`src/rtl/spi_pixel_receiver_pkg.sv`:
```
// spi_rx_pkg: shared types and constants for the SPI pixel receiver.
package spi_rx_pkg;
  typedef enum logic [1:0] {RX_IDLE, RX_SHIFT, RX_PUSH} spi_rx_state_t;
  localparam int SYNC_STAGES = 2;
  localparam int SPI_BITS = 8;
endpackage

```
`src/rtl/spi_pixel_receiver_if.sv`:
```
// spi_pixel_receiver_if: valid/ready byte stream between receiver and pixel consumer.
interface spi_pixel_receiver_if #(parameter int RGB_SIZE = 8);
  logic [RGB_SIZE-1:0] data;
  logic valid;
  logic ready;
  modport master (output data, valid, input ready);
  modport slave (input data, valid, output ready);
endinterface

```
`src/rtl/spi_pixel_receiver_byte_fifo.sv`:
```
// byte_fifo: show-ahead FIFO; a push into a full FIFO lands only if a pop frees a slot that cycle.
module byte_fifo #(
  parameter int WIDTH = 8,
  parameter int DEPTH = 4
) (
  input  logic                     clk,
  input  logic                     rst_n,
  input  logic                     push,
  input  logic [WIDTH-1:0]         push_data,
  input  logic                     pop,
  output logic [WIDTH-1:0]         head_data,
  output logic                     empty,
  output logic                     full,
  output logic [$clog2(DEPTH):0]   count
);
  localparam int AW = $clog2(DEPTH);
  logic [WIDTH-1:0] mem_q [DEPTH];
  logic [WIDTH-1:0] mem_d [DEPTH];
  logic [AW-1:0] wr_q, wr_d, rd_q, rd_d;
  logic [AW:0] cnt_q, cnt_d;
  logic do_push, do_pop;
  assign empty = cnt_q == '0;
  assign full = cnt_q == (AW+1)'(DEPTH);
  assign count = cnt_q;
  assign head_data = mem_q[rd_q];
  always_comb begin
    do_pop = pop & ~empty;
    do_push = push & (~full | do_pop);
    mem_d = mem_q;
    if (do_push) mem_d[wr_q] = push_data;
    wr_d = wr_q + AW'(do_push);
    rd_d = rd_q + AW'(do_pop);
    cnt_d = cnt_q + (AW+1)'(do_push) - (AW+1)'(do_pop);
  end
  always_ff @(posedge clk or negedge rst_n)
    if (!rst_n) begin
      mem_q <= '{default: '0};
      wr_q <= '0;
      rd_q <= '0;
      cnt_q <= '0;
    end else begin
      mem_q <= mem_d;
      wr_q <= wr_d;
      rd_q <= rd_d;
      cnt_q <= cnt_d;
    end
endmodule

```
`src/rtl/spi_pixel_receiver.sv`:
```
// spi_pixel_receiver: SPI mode-0 slave feeding a byte FIFO and valid/ready pixel stream.
// Define SPI_ECHO_EN to echo the previous completed byte on spi_miso.
module spi_pixel_receiver
  import spi_rx_pkg::*;
#(
  parameter int IMAGE_SIZE = 256,
  parameter int RGB_SIZE = 8,
  parameter int FIFO_DEPTH = 4,
  parameter int IMAGE_ADDR_WIDTH = $clog2(IMAGE_SIZE)
) (
  input  logic                        clk,
  input  logic                        rst_n,
  input  logic                        spi_clk,
  input  logic                        spi_mosi,
  input  logic                        spi_cs_n,
  output logic                        spi_miso,
  output logic                        mcu_rx_rdy,
  spi_pixel_receiver_if.master        pix,
  output logic [IMAGE_ADDR_WIDTH-1:0] pixel_count,
  output logic                        frame_done,
  output logic                        err_overflow,
  output logic                        err_short,
  input  logic                        err_clr
);
  localparam int CW = $clog2(SPI_BITS);
  localparam int AW = $clog2(FIFO_DEPTH);
  logic [SYNC_STAGES-1:0] sclk_sync_q, mosi_sync_q, cs_sync_q;
  logic sclk_prev_q, cs_prev_q, sclk_s, mosi_s, cs_s, sclk_rise, cs_fall;
  spi_rx_state_t state_q, state_d;
  logic [CW-1:0] bit_cnt_q, bit_cnt_d;
  logic [SPI_BITS-1:0] shift_q, shift_d;
  logic [IMAGE_ADDR_WIDTH-1:0] pixel_cnt_q, pixel_cnt_d;
  logic frame_done_q, frame_done_d, err_ovf_q, err_ovf_d, err_short_q, err_short_d, rdy_q, rdy_d;
  logic push, pop, short_err, empty, full, last;
  logic [AW:0] fifo_cnt;
  logic [RGB_SIZE-1:0] head;
  assign sclk_s = sclk_sync_q[SYNC_STAGES-1];
  assign mosi_s = mosi_sync_q[SYNC_STAGES-1];
  assign cs_s = cs_sync_q[SYNC_STAGES-1];
  assign sclk_rise = sclk_s & ~sclk_prev_q;
  assign cs_fall = ~cs_s & cs_prev_q;
  assign pix.data = head;
  assign pix.valid = ~empty;
  assign pop = pix.valid & pix.ready;
  assign last = pixel_cnt_q == IMAGE_ADDR_WIDTH'(IMAGE_SIZE - 1);
  assign pixel_count = pixel_cnt_q;
  assign frame_done = frame_done_q;
  assign err_overflow = err_ovf_q;
  assign err_short = err_short_q;
  assign mcu_rx_rdy = rdy_q;
  always_comb begin
    state_d = state_q;
    bit_cnt_d = bit_cnt_q;
    shift_d = shift_q;
    push = 1'b0;
    short_err = 1'b0;
    case (state_q)
      RX_IDLE: begin
        bit_cnt_d = '0;
        state_d = cs_fall ? RX_SHIFT : RX_IDLE;
      end
      RX_SHIFT:
        if (cs_s) begin
          short_err = |bit_cnt_q;
          bit_cnt_d = '0;
          state_d = RX_IDLE;
        end else if (sclk_rise) begin
          shift_d = {shift_q[SPI_BITS-2:0], mosi_s};
          bit_cnt_d = bit_cnt_q + 1'b1;
          state_d = (bit_cnt_q == CW'(SPI_BITS - 1)) ? RX_PUSH : RX_SHIFT;
        end
      RX_PUSH: begin
        push = 1'b1;
        bit_cnt_d = '0;
        state_d = cs_s ? RX_IDLE : RX_SHIFT;
      end
      default: state_d = RX_IDLE;
    endcase
    err_ovf_d = (push & full & ~pop) | (err_ovf_q & ~err_clr);
    err_short_d = short_err | (err_short_q & ~err_clr);
    rdy_d = fifo_cnt <= (AW+1)'(FIFO_DEPTH - 2);
    pixel_cnt_d = pop ? (last ? '0 : pixel_cnt_q + 1'b1) : pixel_cnt_q;
    frame_done_d = pop & last;
  end
  always_ff @(posedge clk or negedge rst_n)
    if (!rst_n) begin
      sclk_sync_q <= '0;
      mosi_sync_q <= '0;
      cs_sync_q <= '1;
      sclk_prev_q <= 1'b0;
      cs_prev_q <= 1'b1;
      state_q <= RX_IDLE;
      bit_cnt_q <= '0;
      shift_q <= '0;
      pixel_cnt_q <= '0;
      frame_done_q <= 1'b0;
      err_ovf_q <= 1'b0;
      err_short_q <= 1'b0;
      rdy_q <= 1'b0;
    end else begin
      sclk_sync_q <= {sclk_sync_q[SYNC_STAGES-2:0], spi_clk};
      mosi_sync_q <= {mosi_sync_q[SYNC_STAGES-2:0], spi_mosi};
      cs_sync_q <= {cs_sync_q[SYNC_STAGES-2:0], spi_cs_n};
      sclk_prev_q <= sclk_s;
      cs_prev_q <= cs_s;
      state_q <= state_d;
      bit_cnt_q <= bit_cnt_d;
      shift_q <= shift_d;
      pixel_cnt_q <= pixel_cnt_d;
      frame_done_q <= frame_done_d;
      err_ovf_q <= err_ovf_d;
      err_short_q <= err_short_d;
      rdy_q <= rdy_d;
    end
`ifdef SPI_ECHO_EN
  // The MSB leaves on CS fall so it is valid before the first SCLK rise.
  logic [SPI_BITS-1:0] echo_q, echo_d;
  logic miso_q, miso_d, sclk_fall;
  assign sclk_fall = ~sclk_s & sclk_prev_q;
  assign spi_miso = miso_q;
  always_comb begin
    echo_d = (state_q == RX_PUSH) ? shift_q : echo_q;
    miso_d = cs_s ? 1'b0 : (cs_fall | sclk_fall) ? echo_q[CW'(SPI_BITS - 1) - bit_cnt_q] : miso_q;
  end
  always_ff @(posedge clk or negedge rst_n)
    if (!rst_n) begin
      echo_q <= '0;
      miso_q <= 1'b0;
    end else begin
      echo_q <= echo_d;
      miso_q <= miso_d;
    end
`else
  assign spi_miso = 1'b0;
`endif
  byte_fifo #(.WIDTH(RGB_SIZE), .DEPTH(FIFO_DEPTH)) u_fifo (
    .clk(clk),
    .rst_n(rst_n),
    .push(push),
    .push_data(RGB_SIZE'(shift_q)),
    .pop(pop),
    .head_data(head),
    .empty(empty),
    .full(full),
    .count(fifo_cnt)
  );
endmodule

```
`src/flat_wrapper.sv`:
```
// flat-port wrapper written by rule: the top's interface ports become plain ports
module spi_pixel_receiver_flat import spi_rx_pkg::*;
#(
  parameter int IMAGE_SIZE = 256,
  parameter int RGB_SIZE = 8,
  parameter int FIFO_DEPTH = 4,
  parameter int IMAGE_ADDR_WIDTH = $clog2(IMAGE_SIZE)
)
  (clk, rst_n, spi_clk, spi_mosi, spi_cs_n, spi_miso, mcu_rx_rdy, pixel_count, frame_done, err_overflow, err_short, err_clr, pix_data, pix_valid, pix_ready);
  spi_pixel_receiver_if #(.RGB_SIZE(RGB_SIZE)) pix_i ();
  input  logic clk;
  input  logic rst_n;
  input  logic spi_clk;
  input  logic spi_mosi;
  input  logic spi_cs_n;
  output logic spi_miso;
  output logic mcu_rx_rdy;
  output logic [IMAGE_ADDR_WIDTH-1:0] pixel_count;
  output logic frame_done;
  output logic err_overflow;
  output logic err_short;
  input  logic err_clr;
  output wire logic [$bits(pix_i.data)-1:0] pix_data;
  output wire logic [$bits(pix_i.valid)-1:0] pix_valid;
  input wire logic [$bits(pix_i.ready)-1:0] pix_ready;
  assign pix_data = pix_i.data;
  assign pix_valid = pix_i.valid;
  assign pix_i.ready = pix_ready;
  spi_pixel_receiver #(.IMAGE_SIZE(IMAGE_SIZE), .RGB_SIZE(RGB_SIZE), .FIFO_DEPTH(FIFO_DEPTH), .IMAGE_ADDR_WIDTH(IMAGE_ADDR_WIDTH)) u_core (.clk(clk), .rst_n(rst_n), .spi_clk(spi_clk), .spi_mosi(spi_mosi), .spi_cs_n(spi_cs_n), .spi_miso(spi_miso), .mcu_rx_rdy(mcu_rx_rdy), .pix(pix_i), .pixel_count(pixel_count), .frame_done(frame_done), .err_overflow(err_overflow), .err_short(err_short), .err_clr(err_clr));
endmodule
```
`config.mk`:
```
export PLATFORM = asap7
export DESIGN_NAME = spi_pixel_receiver_flat
export DESIGN_NICKNAME = d
export VERILOG_FILES = /design/src/rtl/spi_pixel_receiver_pkg.sv /design/src/rtl/spi_pixel_receiver_if.sv /design/src/rtl/spi_pixel_receiver_byte_fifo.sv /design/src/rtl/spi_pixel_receiver.sv /design/src/flat_wrapper.sv
export SDC_FILE = /design/constraint.sdc
export NUM_CORES = 1
export LEC_CHECK = 0
export ABC_CLOCK_PERIOD_IN_PS = 1020
export BUFFER_PORTS_ARGS = -buffer_cell BUFx4_ASAP7_75t_R
export CORE_ASPECT_RATIO = 0.8
export CORE_MARGIN = 2
export CORE_UTILIZATION = 50
export CORNER = WC
export CTS_CLUSTER_DIAMETER = 30
export DETAILED_ROUTE_END_ITERATION = 8
export PLACE_DENSITY = 0.69
export SKIP_CTS_REPAIR_TIMING = 1
export SLEW_MARGIN = 5
export SYNTH_ARGS = -nofsm -noshare
export SYNTH_HDL_FRONTEND = slang
export SYNTH_SLANG_ARGS = --single-unit
```
`constraint.sdc`:
```
# times in ps, capacitances in fF
create_clock -name clk -period 1020 [get_ports clk]
set_input_delay 102 -clock clk [delete_from_list [all_inputs] [get_ports clk]]
set_output_delay 102 -clock clk [all_outputs]
set_load 2 [all_outputs]
```
[Yosys cells after proc, flatten, opt, wreduce, memory -nomap -nowiden]
Index checks and enable logic that the tools add are counted.
Word-level totals
  flip-flop bits (word level): 72
  input port bits: 7
  output and inout bits: 22
  logic and storage cells: 84
Cells by class
  add/sub/neg operators: 6
  $lt $le $gt $ge: 4
  equal/unequal tests: 6
  mux-type cells: 19
  bitwise operators: 21
  reductions and logical operators: 8
Operator list (number)
  $bwmux 32: 1
  $mux 8: 4
  $bmux 8 s2: 1
  $demux 8 s2: 1
  $and 1x1->1: 10
  $add 8x1->8 const B: 1
  $eq 8x8->1 const B: 1
  $eq 3x3->1 const B: 2
  $ge 3x3->1 const B: 2
  $mux 2: 3
  $mux 3: 2
  $not 1->1: 6
  $not 2->3: 2
  $pmux 2 s3: 1
  $pmux 3 s2: 1
  $mux 1: 5
  $add 2x1->2: 2
  $add 3x1->3: 1
  $add 3x1->3 const B: 1
  $le 3x2->1 const B: 1
  $logic_not 3->1: 1
  $lt 3x1->1 const B: 1
  $ne 3x1->1 const B: 1
  $or 1x1->1: 3
  10 further kinds: 10

[Logic depth before layout (Yosys ltp)]
Gate-level depths: netlist (run 1).
  depth after elaboration: 8
  gate-level depth with buffers: 7
  depth with buffers taken out: 7

[Cells and area by module]
Synthesis (run 1) repeated with hierarchy kept, for this count alone.
Second synthesis, totals
  cell total of the unflattened synthesis: 340
  area, all modules: 51.686 um^2
By module, submodules not included
  byte_fifo: times used 1, cells each 207, area each 30.647 um^2, sequential area each 14.784 um^2
  spi_pixel_receiver: times used 1, cells each 133, area each 21.039 um^2, sequential area each 12.510 um^2

[Least setup slack after synthesis (run 1)]
No wires, ideal clock.
  path type: register -> register
  start: register u_core.state_q[1]
  end: register u_core.u_fifo.cnt_q[2], in the netlist u_core.u_fifo.count[2]
  setup time: 34.7 ps
  arrival time: 418.5 ps
  data required time: 985.3 ps
  path slack: 566.8 ps
  cell stages (with the launch flop): 8
  path buffers: 0
  period minus slack after synthesis: 453.2 ps
  cell sequence: DFFASRHQNx1 > INVx1 > AND4x1 > AO21x1 > NOR2x1 > FAx1 > XNOR2x2 > XNOR2x2
On the way
  longest elaborated chain between the ends: 5
Ends and longest elaborated chain
  start, declared: RTL line spi_pixel_receiver.sv:29  | spi_rx_state_t state_q, state_d;
  start signal, assigned: RTL line spi_pixel_receiver.sv:106  | state_q <= state_d;
  $eq 2x2->1: RTL line spi_pixel_receiver.sv:57  | case (state_q)
  $mux 1: RTL line spi_pixel_receiver.sv:57
  $and 1x1->1: RTL line spi_pixel_receiver_byte_fifo.sv:28  | do_push = push & (~full | do_pop);
  $add 3x1->3: RTL line spi_pixel_receiver_byte_fifo.sv:33  | cnt_d = cnt_q + (AW+1)'(do_push) - (AW+1)'(do_pop);
  $sub 3x1->3: RTL line spi_pixel_receiver_byte_fifo.sv:33
  named net u_core.u_fifo.cnt_d[2]: RTL line spi_pixel_receiver_byte_fifo.sv:20  | logic [AW:0] cnt_q, cnt_d;
  end signal, assigned: RTL line spi_pixel_receiver_byte_fifo.sv:45  | cnt_q <= cnt_d;
  end, declared: RTL line spi_pixel_receiver_byte_fifo.sv:20
The timed path passes the listed nets, and every way through them passes these cells.
A chain may end at the register's enable or synchronous reset.

[Worst setup path in the final report (run 1)]
  start: register u_core.u_fifo.rd_q[0]
  end: output pix_data[3]
On the way
  longest elaborated chain between the ends: 4
Ends and longest elaborated chain
  start, declared: RTL line spi_pixel_receiver_byte_fifo.sv:19  | logic [AW-1:0] wr_q, wr_d, rd_q, rd_d;
  start signal, assigned: RTL line spi_pixel_receiver_byte_fifo.sv:44  | rd_q <= rd_d;
  $not 2->3 (not written as such): RTL line spi_pixel_receiver_byte_fifo.sv:25  | assign head_data = mem_q[rd_q];
  $bmux 8 s2: RTL line spi_pixel_receiver_byte_fifo.sv:25
  $mux 8 (not written as such) (2 in series): RTL line spi_pixel_receiver_byte_fifo.sv:25
  end, declared: RTL line flat_wrapper.sv:23  | output wire logic [$bits(pix_i.data)-1:0] pix_data;
Every way passes these cells. The select of a mux whose other input is x is not followed.

==> results.md, run 1 <==
- Footprint of the multi-input gates: 20.3 um2
- Maximum clock insertion buffer count: 2
- Die Wd: 15.4 um
- Yosys reg bits: 72
- Yosys warning total: 1
- Wire per inst: 1.79 um
- P per Cell Area: 1930 mW/mm2
- R2R Setup Slk: 523 ps
- Cell Area, Synth: 51.7 um2
- P_leak: 600 nW
- Max_cap viols: 0
- Min-delay worst type: in -> reg
- CP required: 918 ps
- Clk Latency, worst-skew pair: 90 ps
- FILL cells: 551
- CP max-delay cell: DFFASRHQNx1
- First-pass GRT wire length: between 1 and 1.5 mm
- Clock transition at path regs: 31 ps
- Crit path launch: u_core.u_fifo.rd_q[0]$_DFF_PN0_
- Row cnt: 33
- Synth cell types: 33
- H-tree depth: 3
- Synth Area per Inst: 0.156 um2
- Worst Clk Skew: 5.82 ps
- Largest stage delay on the critical path: 143 ps
- Layout cell share with drive strength beyond 1: 20.7%
- Register area: 27.3 um2
- Crit path kind: reg -> out
- CP arrival: 474 ps
- Total clock buffers created by CTS: 9
- DR iter-0 viols: 100
- Root buffer cell: BUFx4
- Post-synth ARST share: between 90% and 100%
- Slew Limit Fails: 0
- RSZ-0062 raised after global routing: false
- GRT Total Usage: 5.65%
- Worst Tran Pin Value: 246 ps
- Final setup viols: 0
- DRC Markers: 0
- Worst VDD drop: 0.930 mV
- Sequential area share after synthesis: 52.7%
- Relative slew slack: 23.0%
- Die area: 201 um2
- Critical R2R Capture: u_core.u_fifo.wr_q[1]$_DFF_PN0_
- Core Area: 101 um2
- Worst Setup End Kind: primary output
- Grt total ovfl: 0
- Via-to-Cell Ratio: 6.71
- Via count: around 3300
- Antenna Nets Post-Route: 0
- DRT Pass-1 Iters: 4
- R2R depth: 4
- Post-synthesis cell count: 332
- Design Power: between 0.0001 and 0.00015 W
- GP Congestion: 0.544
- Fraction of the cycle the final worst path needs: 56.5%
- Die height: roughly 13 um
- Antenna diodes: 0
- Startpoint types: flip-flop
- DRT Wirelength: 887 um
- Sink Count: 72
- Most used DFF post-synth: DFFASRHQNx1
- Boundary pin count: 29
- CTS tree: done
- Ordered cell list for the critical path: INVx1, OA211x2, AO21x1, BUFx4
- Pin count of the biggest net entering global routing: 39
- Max Freq: 1740 MHz
- Post-DP HPWL: approximately 640 um
- Vias in the first global route: a little under 3000
- Crit path to: pix_data[3]
- Fin. Hold Viols: 0
- Setup_tns: 0 ps
- Min cycle time layout: 576 ps
- Layout net count: about 430
- Buffers on Ports: 27
- Status: completed
- Initial Util: 51.5%
- Crit path max fanout: 10
- Area delta synth->final: 14.6%
- Worst r2r src: u_core.u_fifo.count[2]$_DFF_PN0_
==> routing by layer <==
layer	vias up	wire, um	GRT usage, %
M7	-	0	0
M6	0	0	0
M5	0	21	1.56
M4	26	81	2.02
M3	192	423	10.6
M2	1889	360	13.6
M1	1213	-	-
==> placed cells by master, fill, tap and decap left out, drive strengths merged, types with 3 or more instances in the layout <==
master,count
OR4,6
AND4,9
AND2,17
OA211,9
OA21,3
BUF,43
TIEHI,72
OR3,4
NAND2,15
DFFASRHQN,72
NOR2,12
INV,49
AND3,30
OAI21,5
AO21,21
XNOR2,10
AOI21,41
==> state kept, by name (all words and copies together), names as in the netlist, 2 cells and up <==
name and flops:
u_core.state_q 2, u_core.pixel_count 8, u_core.cs_sync_q 2, u_core.shift_q 8
u_core.u_fifo.wr_q 2, u_core.u_fifo.mem_q 32, u_core.sclk_sync_q 2, u_core.mosi_sync_q 2
u_core.u_fifo.rd_q 2, u_core.bit_cnt_q 3, u_core.u_fifo.count 3
==> stage by stage <==
step	cell area [um2]	std cells	hold WS, ps	worst slack [ps]	util (%)
final	59.3	495	21.3	444	59.0
after global routing	59.3	495	13.8	419	59.0
after CTS	59.3	495	18.9	438	59.0
after detailed placement	57.8	481	68.2	523	57.5
after global placement	57.8	481	67.3	526	57.5
after floorplan	54.9	403	59.2	567	-
==> synth_stat cells (3+ instances only) <==
cell type | n | area share (%)
AND4x1 | 9 | 1.8
NOR2x1 | 12 | 2.0
DFFASRHQNx1 | 72 | 53
NAND2x1 | 12 | 2.0
AND2x2 | 16 | 2.7
OR3x1 | 4 | 0.68
AND3x1 | 30 | 5.1
AO21x1 | 21 | 3.6
AOI21x1 | 41 | 9.2
OAI21x1 | 5 | 1.1
NAND2x2 | 3 | 0.85
BUFx12f | 3 | 1.5
BUFx2 | 12 | 1.7
XNOR2x2 | 8 | 2.5
INVx1 | 47 | 4.0
OA211x2 | 9 | 2.0
OR4x1 | 4 | 0.79
OA21x2 | 3 | 0.59
==> worst min path at each step <==
stage / from / to / slack, ps / cells after the start
2_1_floorplan: rst_n / u_core.cs_prev_q$_DFF_PN1_ / 59 / 0
3_3_place_gp: u_core.cs_sync_q[0]$_DFF_PN1_ / u_core.cs_sync_q[1]$_DFF_PN1_ / 67 / 1
3_5_place_dp: u_core.cs_sync_q[0]$_DFF_PN1_ / u_core.cs_sync_q[1]$_DFF_PN1_ / 68 / 1
4_1_cts: spi_mosi / u_core.mosi_sync_q[0]$_DFF_PN0_ / 19 / 1
5_1_grt: spi_cs_n / u_core.cs_sync_q[0]$_DFF_PN1_ / 14 / 1
6_report: spi_cs_n / u_core.cs_sync_q[0]$_DFF_PN1_ / 21 / 1
==> worst max-delay path: cells and delay by family, from the launching register on <==
| family | cells | cell delay, ps |
|---|---|---|
| AOI/OAI and AO/OA | 2 | 119 |
| buffers and inverters | 2 | 122 |
| DFF | 1 | 143 |
==> cell type report <==
class | count | share of cell area [%]
clock buffers | 14 | 2.56
inverters | 49 | 3.66
flip-flops and latches | 72 | 46.0
tie cells | 73 | 5.38
well taps | 66 | 3.25
multi-input cells | 192 | 34.2
repair buffers | 29 | 4.89
==> power by group <==
part	switching, W	leakage, nW	internal (W)
logic	0.00000507	381	0.00000333
clock network	0.0000199	25.2	0.0000204
registers	0.00000703	194	0.0000580
==> cell families (layout without fill, tap and decap cells) <==
group / Yosys count / count (layout) / share of synthesized area (%)
and+or+nand+nor: 98 / 98 / 18.1
AOI/OAI and AO/OA: 83 / 83 / 17.6
buffers and inverters: 66 / 92 / 7.86
other: 2 / 73 / 0.169
DFF: 72 / 72 / 52.7
xor gates and xnor gates: 10 / 10 / 3.16
adders and majority gates: 1 / 1 / 0.394
Power figures use the tool's default switching activity.
==> run 2, diff against run 1 <==
ABC_CLOCK_PERIOD_IN_PS = 525   (was 1020)
PLACE_DENSITY = 0.72   (was 0.69)
clock period = 525 ps   (was 1020 ps; I/O delays follow)
==> run 2 against run 1 <==
  * Die area unchanged
  * Highest routed layer unchanged
  * Sequential power grew 95%
  * Final cell count rose by 3.2%
  * Global-route usage is essentially flat
==> results.md, run 2 (same netlist as run 1, synthesis figures left out) <==
- Min-delay worst type: in -> async (was in -> reg)
- Clk Latency, worst-skew pair: 91 ps (was 90 ps)
- CP arrival: 437 ps (was 474 ps)
- Reg with most FFs: u_core.u_fifo.mem_q (unchanged)
- DRC Markers: 0 (unchanged)
- Layout net count: 448 (was 434)
- Status: completed (unchanged)
- Post-DP HPWL: 655 um (was 638 um)
- Max Freq: 2040 MHz
- Sink Count: 72 (unchanged)
- Antenna Nets Post-Route: 0 (unchanged)
- Crit path max fanout: 22 (was 10)
- Via-to-Cell Ratio: 6.40 (was 6.71)
- First-pass GRT wire length: 1.46 mm (was 1.45 mm)
- RSZ-0062 raised after global routing: false (unchanged)
- P_leak: 629 nW (was 600 nW)
- Number of flip-flops under the largest register name: 32 (unchanged)
- Antenna diodes: 0 (unchanged)
- Wire per inst: 1.72 um (was 1.79 um)
- GP Congestion: 0.536 (was 0.544)
- Layout cell share with drive strength beyond 1: 23.6% (was 20.7%)
- Boundary pin count: 29 (unchanged)
- H-tree depth: 3 (unchanged)
- Buffers on Ports: 27 (unchanged)
- CP required: 473 ps (was 918 ps)
- Max_cap viols: 0 (unchanged)
- FILL cells: 526 (was 551)
- Routed M2 length: 361 um (was 360 um)
- Worst Setup End Kind: primary output (unchanged)
- Footprint of the multi-input gates: 20.3 um2 (unchanged)
- Final setup viols: 0 (unchanged)
- Placed inst area: 58.2 um2 (was 57.8 um2)
- Min cycle time layout: 490 ps
- Commonest cells after routing, fill and taps aside: DFFASRHQNx1, TIEHIx1, INVx1 (unchanged)
- R2R depth: 7 (was 4)
- Row cnt: 33 (unchanged)
- Placed insts: 486 (was 481)
- Die Wd: 15.4 um (unchanged)
- Clock transition at path regs: 35 ps (was 31 ps)
- Final instance area: 60.8 um2 (was 59.3 um2)
- GRT Total Usage: 5.65% (about the same)
- Vias in the first global route: 2966 (was 2909)
- Finished Layout Cells: 511 (was 495)
- Maximum clock insertion buffer count: 2 (unchanged)
- M4 routed WL: 72 um (was 81 um)
- DRT Pass-1 Iters: 4 (unchanged)
- Worst Tran Pin Value: 188 ps (was 246 ps)
- Slew Limit Fails: 0 (unchanged)
- Wire length on M3: 428 um (was 423 um)
- Crit path kind: reg -> out (unchanged)
- Fin. Hold Viols: 0 (unchanged)
- Final worst slack: 35.2 ps (was 444 ps)
- Worst slack at placement: 49.3 ps (was 523 ps)
- Via count: 3268 (was 3320)
- P per Cell Area: 3890 mW/mm2 (was 1930 mW/mm2)
- Area delta synth->final: 17.4% (was 14.6%)
- Grt total ovfl: 0 (unchanged)
- DRT Wirelength: 880 um (was 887 um)
- Core Area: 101 um2 (unchanged)
- Fraction of the cycle the final worst path needs: roughly 93%
- CTS tree: done (unchanged)
- Total clock buffers created by CTS: 9 (unchanged)
- DR iter-0 viols: 89 (was 100)
- Crit path launch: u_core.u_fifo.rd_q[1]$_DFF_PN0_ (was u_core.u_fifo.rd_q[0]$_DFF_PN0_)
- Pin count of the biggest net entering global routing: 50 (was 39)
- Setup_tns: 0 ps (unchanged)
- Root buffer cell: BUFx4 (unchanged)
- Startpoint types: flip-flop (unchanged)
- Worst Clk Skew: 6.47 ps (was 5.82 ps)
- Worst r2r src: u_core.u_fifo.count[1]$_DFF_PN0_ (was u_core.u_fifo.count[2]$_DFF_PN0_)
- Initial Util: 51.5% (unchanged)
- Worst VDD drop: 2.19 mV (was 0.930 mV)
- Die area: 201 um2 (unchanged)
- Die height: 13.1 um (unchanged)
- R2R Setup Slk: 45 ps (was 523 ps)
- Register area: 27.3 um2 (unchanged)
- Relative slew slack: 41.4% (was 23.0%)
==> run 2: power breakdown <==
part	internal (W)	total [W]	switching, W
Combinational	0.00000726	0.0000177	0.0000100
Clock	0.0000500	0.0000921	0.0000422
Sequential	0.000113	0.000127	0.0000140
Total	0.000170	0.000237	0.0000662
==> run 2: final timing paths <==
check | end
min reg2reg | u_core.cs_sync_q[1]$_DFF_PN1_
max | pix_data[1]
min in group clk | u_core.cs_sync_q[0]$_DFF_PN1_
max reg2reg | u_core.u_fifo.count[2]$_DFF_PN0_
min | u_core.u_fifo.mem_q[22]$_DFFE_PN0P_
max in group asynchronous | u_core.u_fifo.count[1]$_DFF_PN0_
==> run 2: routing by layer <==
metal | vias up | global-route usage (%) | share of wire, %
M1 | 1243 | - | -
M2 | 1871 | 13.2 | 41
M3 | 129 | 10.8 | 49
M4 | 25 | 2.22 | 8.2
M5 | 0 | 1.50 | 1.9
M6 | 0 | 0 | 0
M7 | - | 0 | 0
==> run 2: final cells by class <==
type | instances | area share (%)
Tap cell | 66 | 3.17
Tie cell | 73 | 5.26
Clock inverter | 1 | 0.120
Inverter | 49 | 3.58
Clock buffer | 15 | 3.00
Sequential cell | 72 | 44.9
Multi-Input combinational cell | 192 | 33.4
Timing Repair Buffer | 43 | 6.55
==> run 2: metrics by stage <==
step           power [W]  util [%]  hold slack, ps
6_report        0.000237      60.4            10.2
2_1_floorplan   0.000137         -            9.66
4_1_cts         0.000237      59.8           -32.9
3_5_place_dp    0.000146      57.9            69.0
3_3_place_gp    0.000146      57.9            67.7
5_1_grt         0.000244      60.4            11.4
==> run 2: critical path: stages (launching register included) <==
cell and delay (ps):
DFFASRHQNx1 90, BUFx2 92, NAND2x1 25, OA211x2 60, AO21x1 35, BUFx4 42
==> run 3, diff against run 2 <==
ABC_CLOCK_PERIOD_IN_PS = 395   (was 525)
CORE_UTILIZATION = 54   (was 50)
CTS_BUF_LIST = BUFx2_ASAP7_75t_R BUFx4_ASAP7_75t_R BUFx8_ASAP7_75t_R   (was default)
PLACE_DENSITY = 0.76   (was 0.72)
clock period = 395 ps   (was 525 ps; I/O delays follow)
==> run 3 against run 2 <==
  * The flow now finishes with violations (setup timing)
  * Highest routed layer unchanged
  * Critical endpoint is now pix_data[4]
  * Register-to-register slack worse by 78 ps
  * Design area up 3.9%
  * Clock-buffer cell count down 4
  * Largest power group unchanged
==> results.md, run 3 (same netlist as run 1, synthesis figures left out) <==
- Logic gate share of total power: 8.3% (was 7.5%)
- Crit path kind: reg -> out (unchanged)
- Antenna Nets Post-Route: 0 (unchanged)
- Fraction of the cycle the final worst path needs: 113%
- Status: complete, but fails checks (was completed)
- Startpoint types: flip-flop (unchanged)
- Die height: 12.8 um (was 13.1 um)
- GRT Total Usage: 5.89% (was 5.65%)
- CP required: 356 ps (was 473 ps)
- Max Freq: ~2200 MHz
- Worst Setup End Kind: primary output (unchanged)
- Footprint of the multi-input gates: 20.3 um2 (unchanged)
- Worst Tran Pin Value: 172 ps (was 188 ps)
- Crit path max fanout: 32 (was 22)
- Relative slew slack: 46.3% (was 41.4%)
- GP Congestion: 0.569 (was 0.536)
- Buffers on Ports: 27 (unchanged)
- Layout net count: 477 (was 448)
- Post-DP HPWL: 663 um (was 655 um)
- Die Wd: 14.9 um (was 15.4 um)
- Boundary pin count: 29 (unchanged)
- First-pass GRT wire length: 1.49 mm (was 1.46 mm)
- Wire per inst: 1.69 um (was 1.72 um)
- DRT Wirelength: 908 um (was 880 um)
- Sink Count: 72 (unchanged)
- Fin. Hold Viols: 0 (unchanged)
- Register area: 27.3 um2 (unchanged)
- FILL cells: 490 (was 526)
- P per Cell Area: 4760 mW/mm2 (was 3890 mW/mm2)
- Via count: 3471 (was 3268)
- Grt total ovfl: 0 (unchanged)
- Antenna diodes: 0 (unchanged)
- Final worst slack: -50.5 ps (was 35.2 ps)
- Core Area: 90.8 um2 (was 101 um2)
- R2R Setup Slk: -32 ps (was 45 ps)
- CTS tree: done (unchanged)
- P_leak: 709 nW (was 629 nW)
- Number of flip-flops under the largest register name: 32 (unchanged)
- Total clock buffers created by CTS: 9 (unchanged)
- H-tree depth: 3 (unchanged)
- Switching component of the power: 0.0000908 W (was 0.0000662 W)
- DRC Markers: 0 (unchanged)
- Slew Limit Fails: 0 (unchanged)
- Commonest cells after routing, fill and taps aside: DFFASRHQNx1, TIEHIx1, INVx1 (unchanged)
- Via-to-Cell Ratio: 6.48 (was 6.40)
- Clock power share: 36.0% (was 38.9%)
- Row cnt: 31 (was 33)
- Die area: 191 um2 (was 201 um2)
- CP arrival: 406 ps (was 437 ps)
- Min-delay worst type: in -> async (unchanged)
- R2R depth: 7 (unchanged)
- Worst Clk Skew: 5.95 ps (was 6.47 ps)
- Min cycle time layout: 446 ps
- Max_cap viols: 0 (unchanged)
- Final hold slack: 1.92 ps (was 10.2 ps)
- Critical R2R Capture: u_core.u_fifo.count[2]$_DFF_PN0_ (unchanged)
- Pin count of the biggest net entering global routing: 50 (unchanged)
- Reg with most FFs: u_core.u_fifo.mem_q (unchanged)
- Vias in the first global route: 3051 (was 2966)
- DR iter-0 viols: 104 (was 89)
- Worst slack at placement: -24.7 ps (was 49.3 ps)
- Layout cell share with drive strength beyond 1: 28.5% (was 23.6%)
- Maximum clock insertion buffer count: 2 (unchanged)
- Initial Util: 57.0% (was 51.5%)
- Worst VDD drop: 2.14 mV (was 2.19 mV)
- Area delta synth->final: 22.0% (was 17.4%)
- Clock transition at path regs: 33 ps (was 35 ps)
- Internal cell power: 0.000209 W (was 0.000170 W)
- DRT Pass-1 Iters: 3 (was 4)
- Sw Share: 30.2% (was 28.0%)
- Power share of the sequential group: 55.7% (was 53.6%)
- RSZ-0062 raised after global routing: true (was false)
- Root buffer cell: BUFx4 (unchanged)
- Final setup viols: 14 (was 0)
- Failing checks: setup timing
- Clk Latency, worst-skew pair: 91 ps (about the same)
- Worst r2r src: u_core.u_fifo.count[0]$_DFF_PN0_ (was u_core.u_fifo.count[1]$_DFF_PN0_)
==> run 3: per-stage QoR <==
stage	util, %	area [um2]	std cells	power, W	TNS (ps)
6_report	69.5	63.1	536	0.000301	-444
5_1_grt	69.5	63.1	536	0.000311	-611
3_5_place_dp	65.7	59.7	500	0.000194	-24.7
3_3_place_gp	65.7	59.7	500	0.000193	-14.5
4_1_cts	67.5	61.3	516	0.000300	-484
2_1_floorplan	-	54.9	403	0.000182	-51.1
==> run 3: worst max-delay path by stage <==
stage,start,to,slack [ps]
final,u_core.u_fifo.rd_q[1]$_DFF_PN0_,pix_data[4],-51
after global routing,u_core.u_fifo.rd_q[1]$_DFF_PN0_,pix_data[4],-62
after CTS,u_core.u_fifo.rd_q[1]$_DFF_PN0_,pix_data[4],-57
after detailed placement,u_core.u_fifo.count[0]$_DFF_PN0_,u_core.u_fifo.count[2]$_DFF_PN0_,-25
after global placement,u_core.u_fifo.count[0]$_DFF_PN0_,u_core.u_fifo.count[2]$_DFF_PN0_,-14
after floorplan,u_core.u_fifo.count[1]$_DFF_PN0_,u_core.u_fifo.count[2]$_DFF_PN0_,-51
==> run 3: area by class of cell <==
cell class | count | area share (%)
clock buffer | 11 | 2.01
sequential | 72 | 43.2
inverter | 49 | 3.47
tie | 73 | 5.06
timing repair buffer | 72 | 10.6
clock inverter | 5 | 0.578
tap | 62 | 2.86
multi-input combinational | 192 | 32.2
==> run 3: layer usage <==
layer,routed length (um),track usage [%]
M2,348,13.9
M3,458,11.5
M4,79,1.78
M5,22,1.54
M6,0,0
M7,0,0
==> run 3: power groups by stage <==
stage,logic [W],clock network [W],registers (W)
3_5_place_dp,0.0000237,0,0.000171
4_1_cts,0.0000237,0.000110,0.000167
5_1_grt,0.0000269,0.000116,0.000168
2_1_floorplan,0.0000154,0,0.000167
6_report,0.0000251,0.000108,0.000167
3_3_place_gp,0.0000230,0,0.000170
==> run 3: worst max-delay path, cell delays in order, from the launching register on <==
cell         delay [ps]
DFFASRHQNx1         102
BUFx10               59
NAND2x1              17
OA211x2              55
AO21x1               36
BUFx4                42
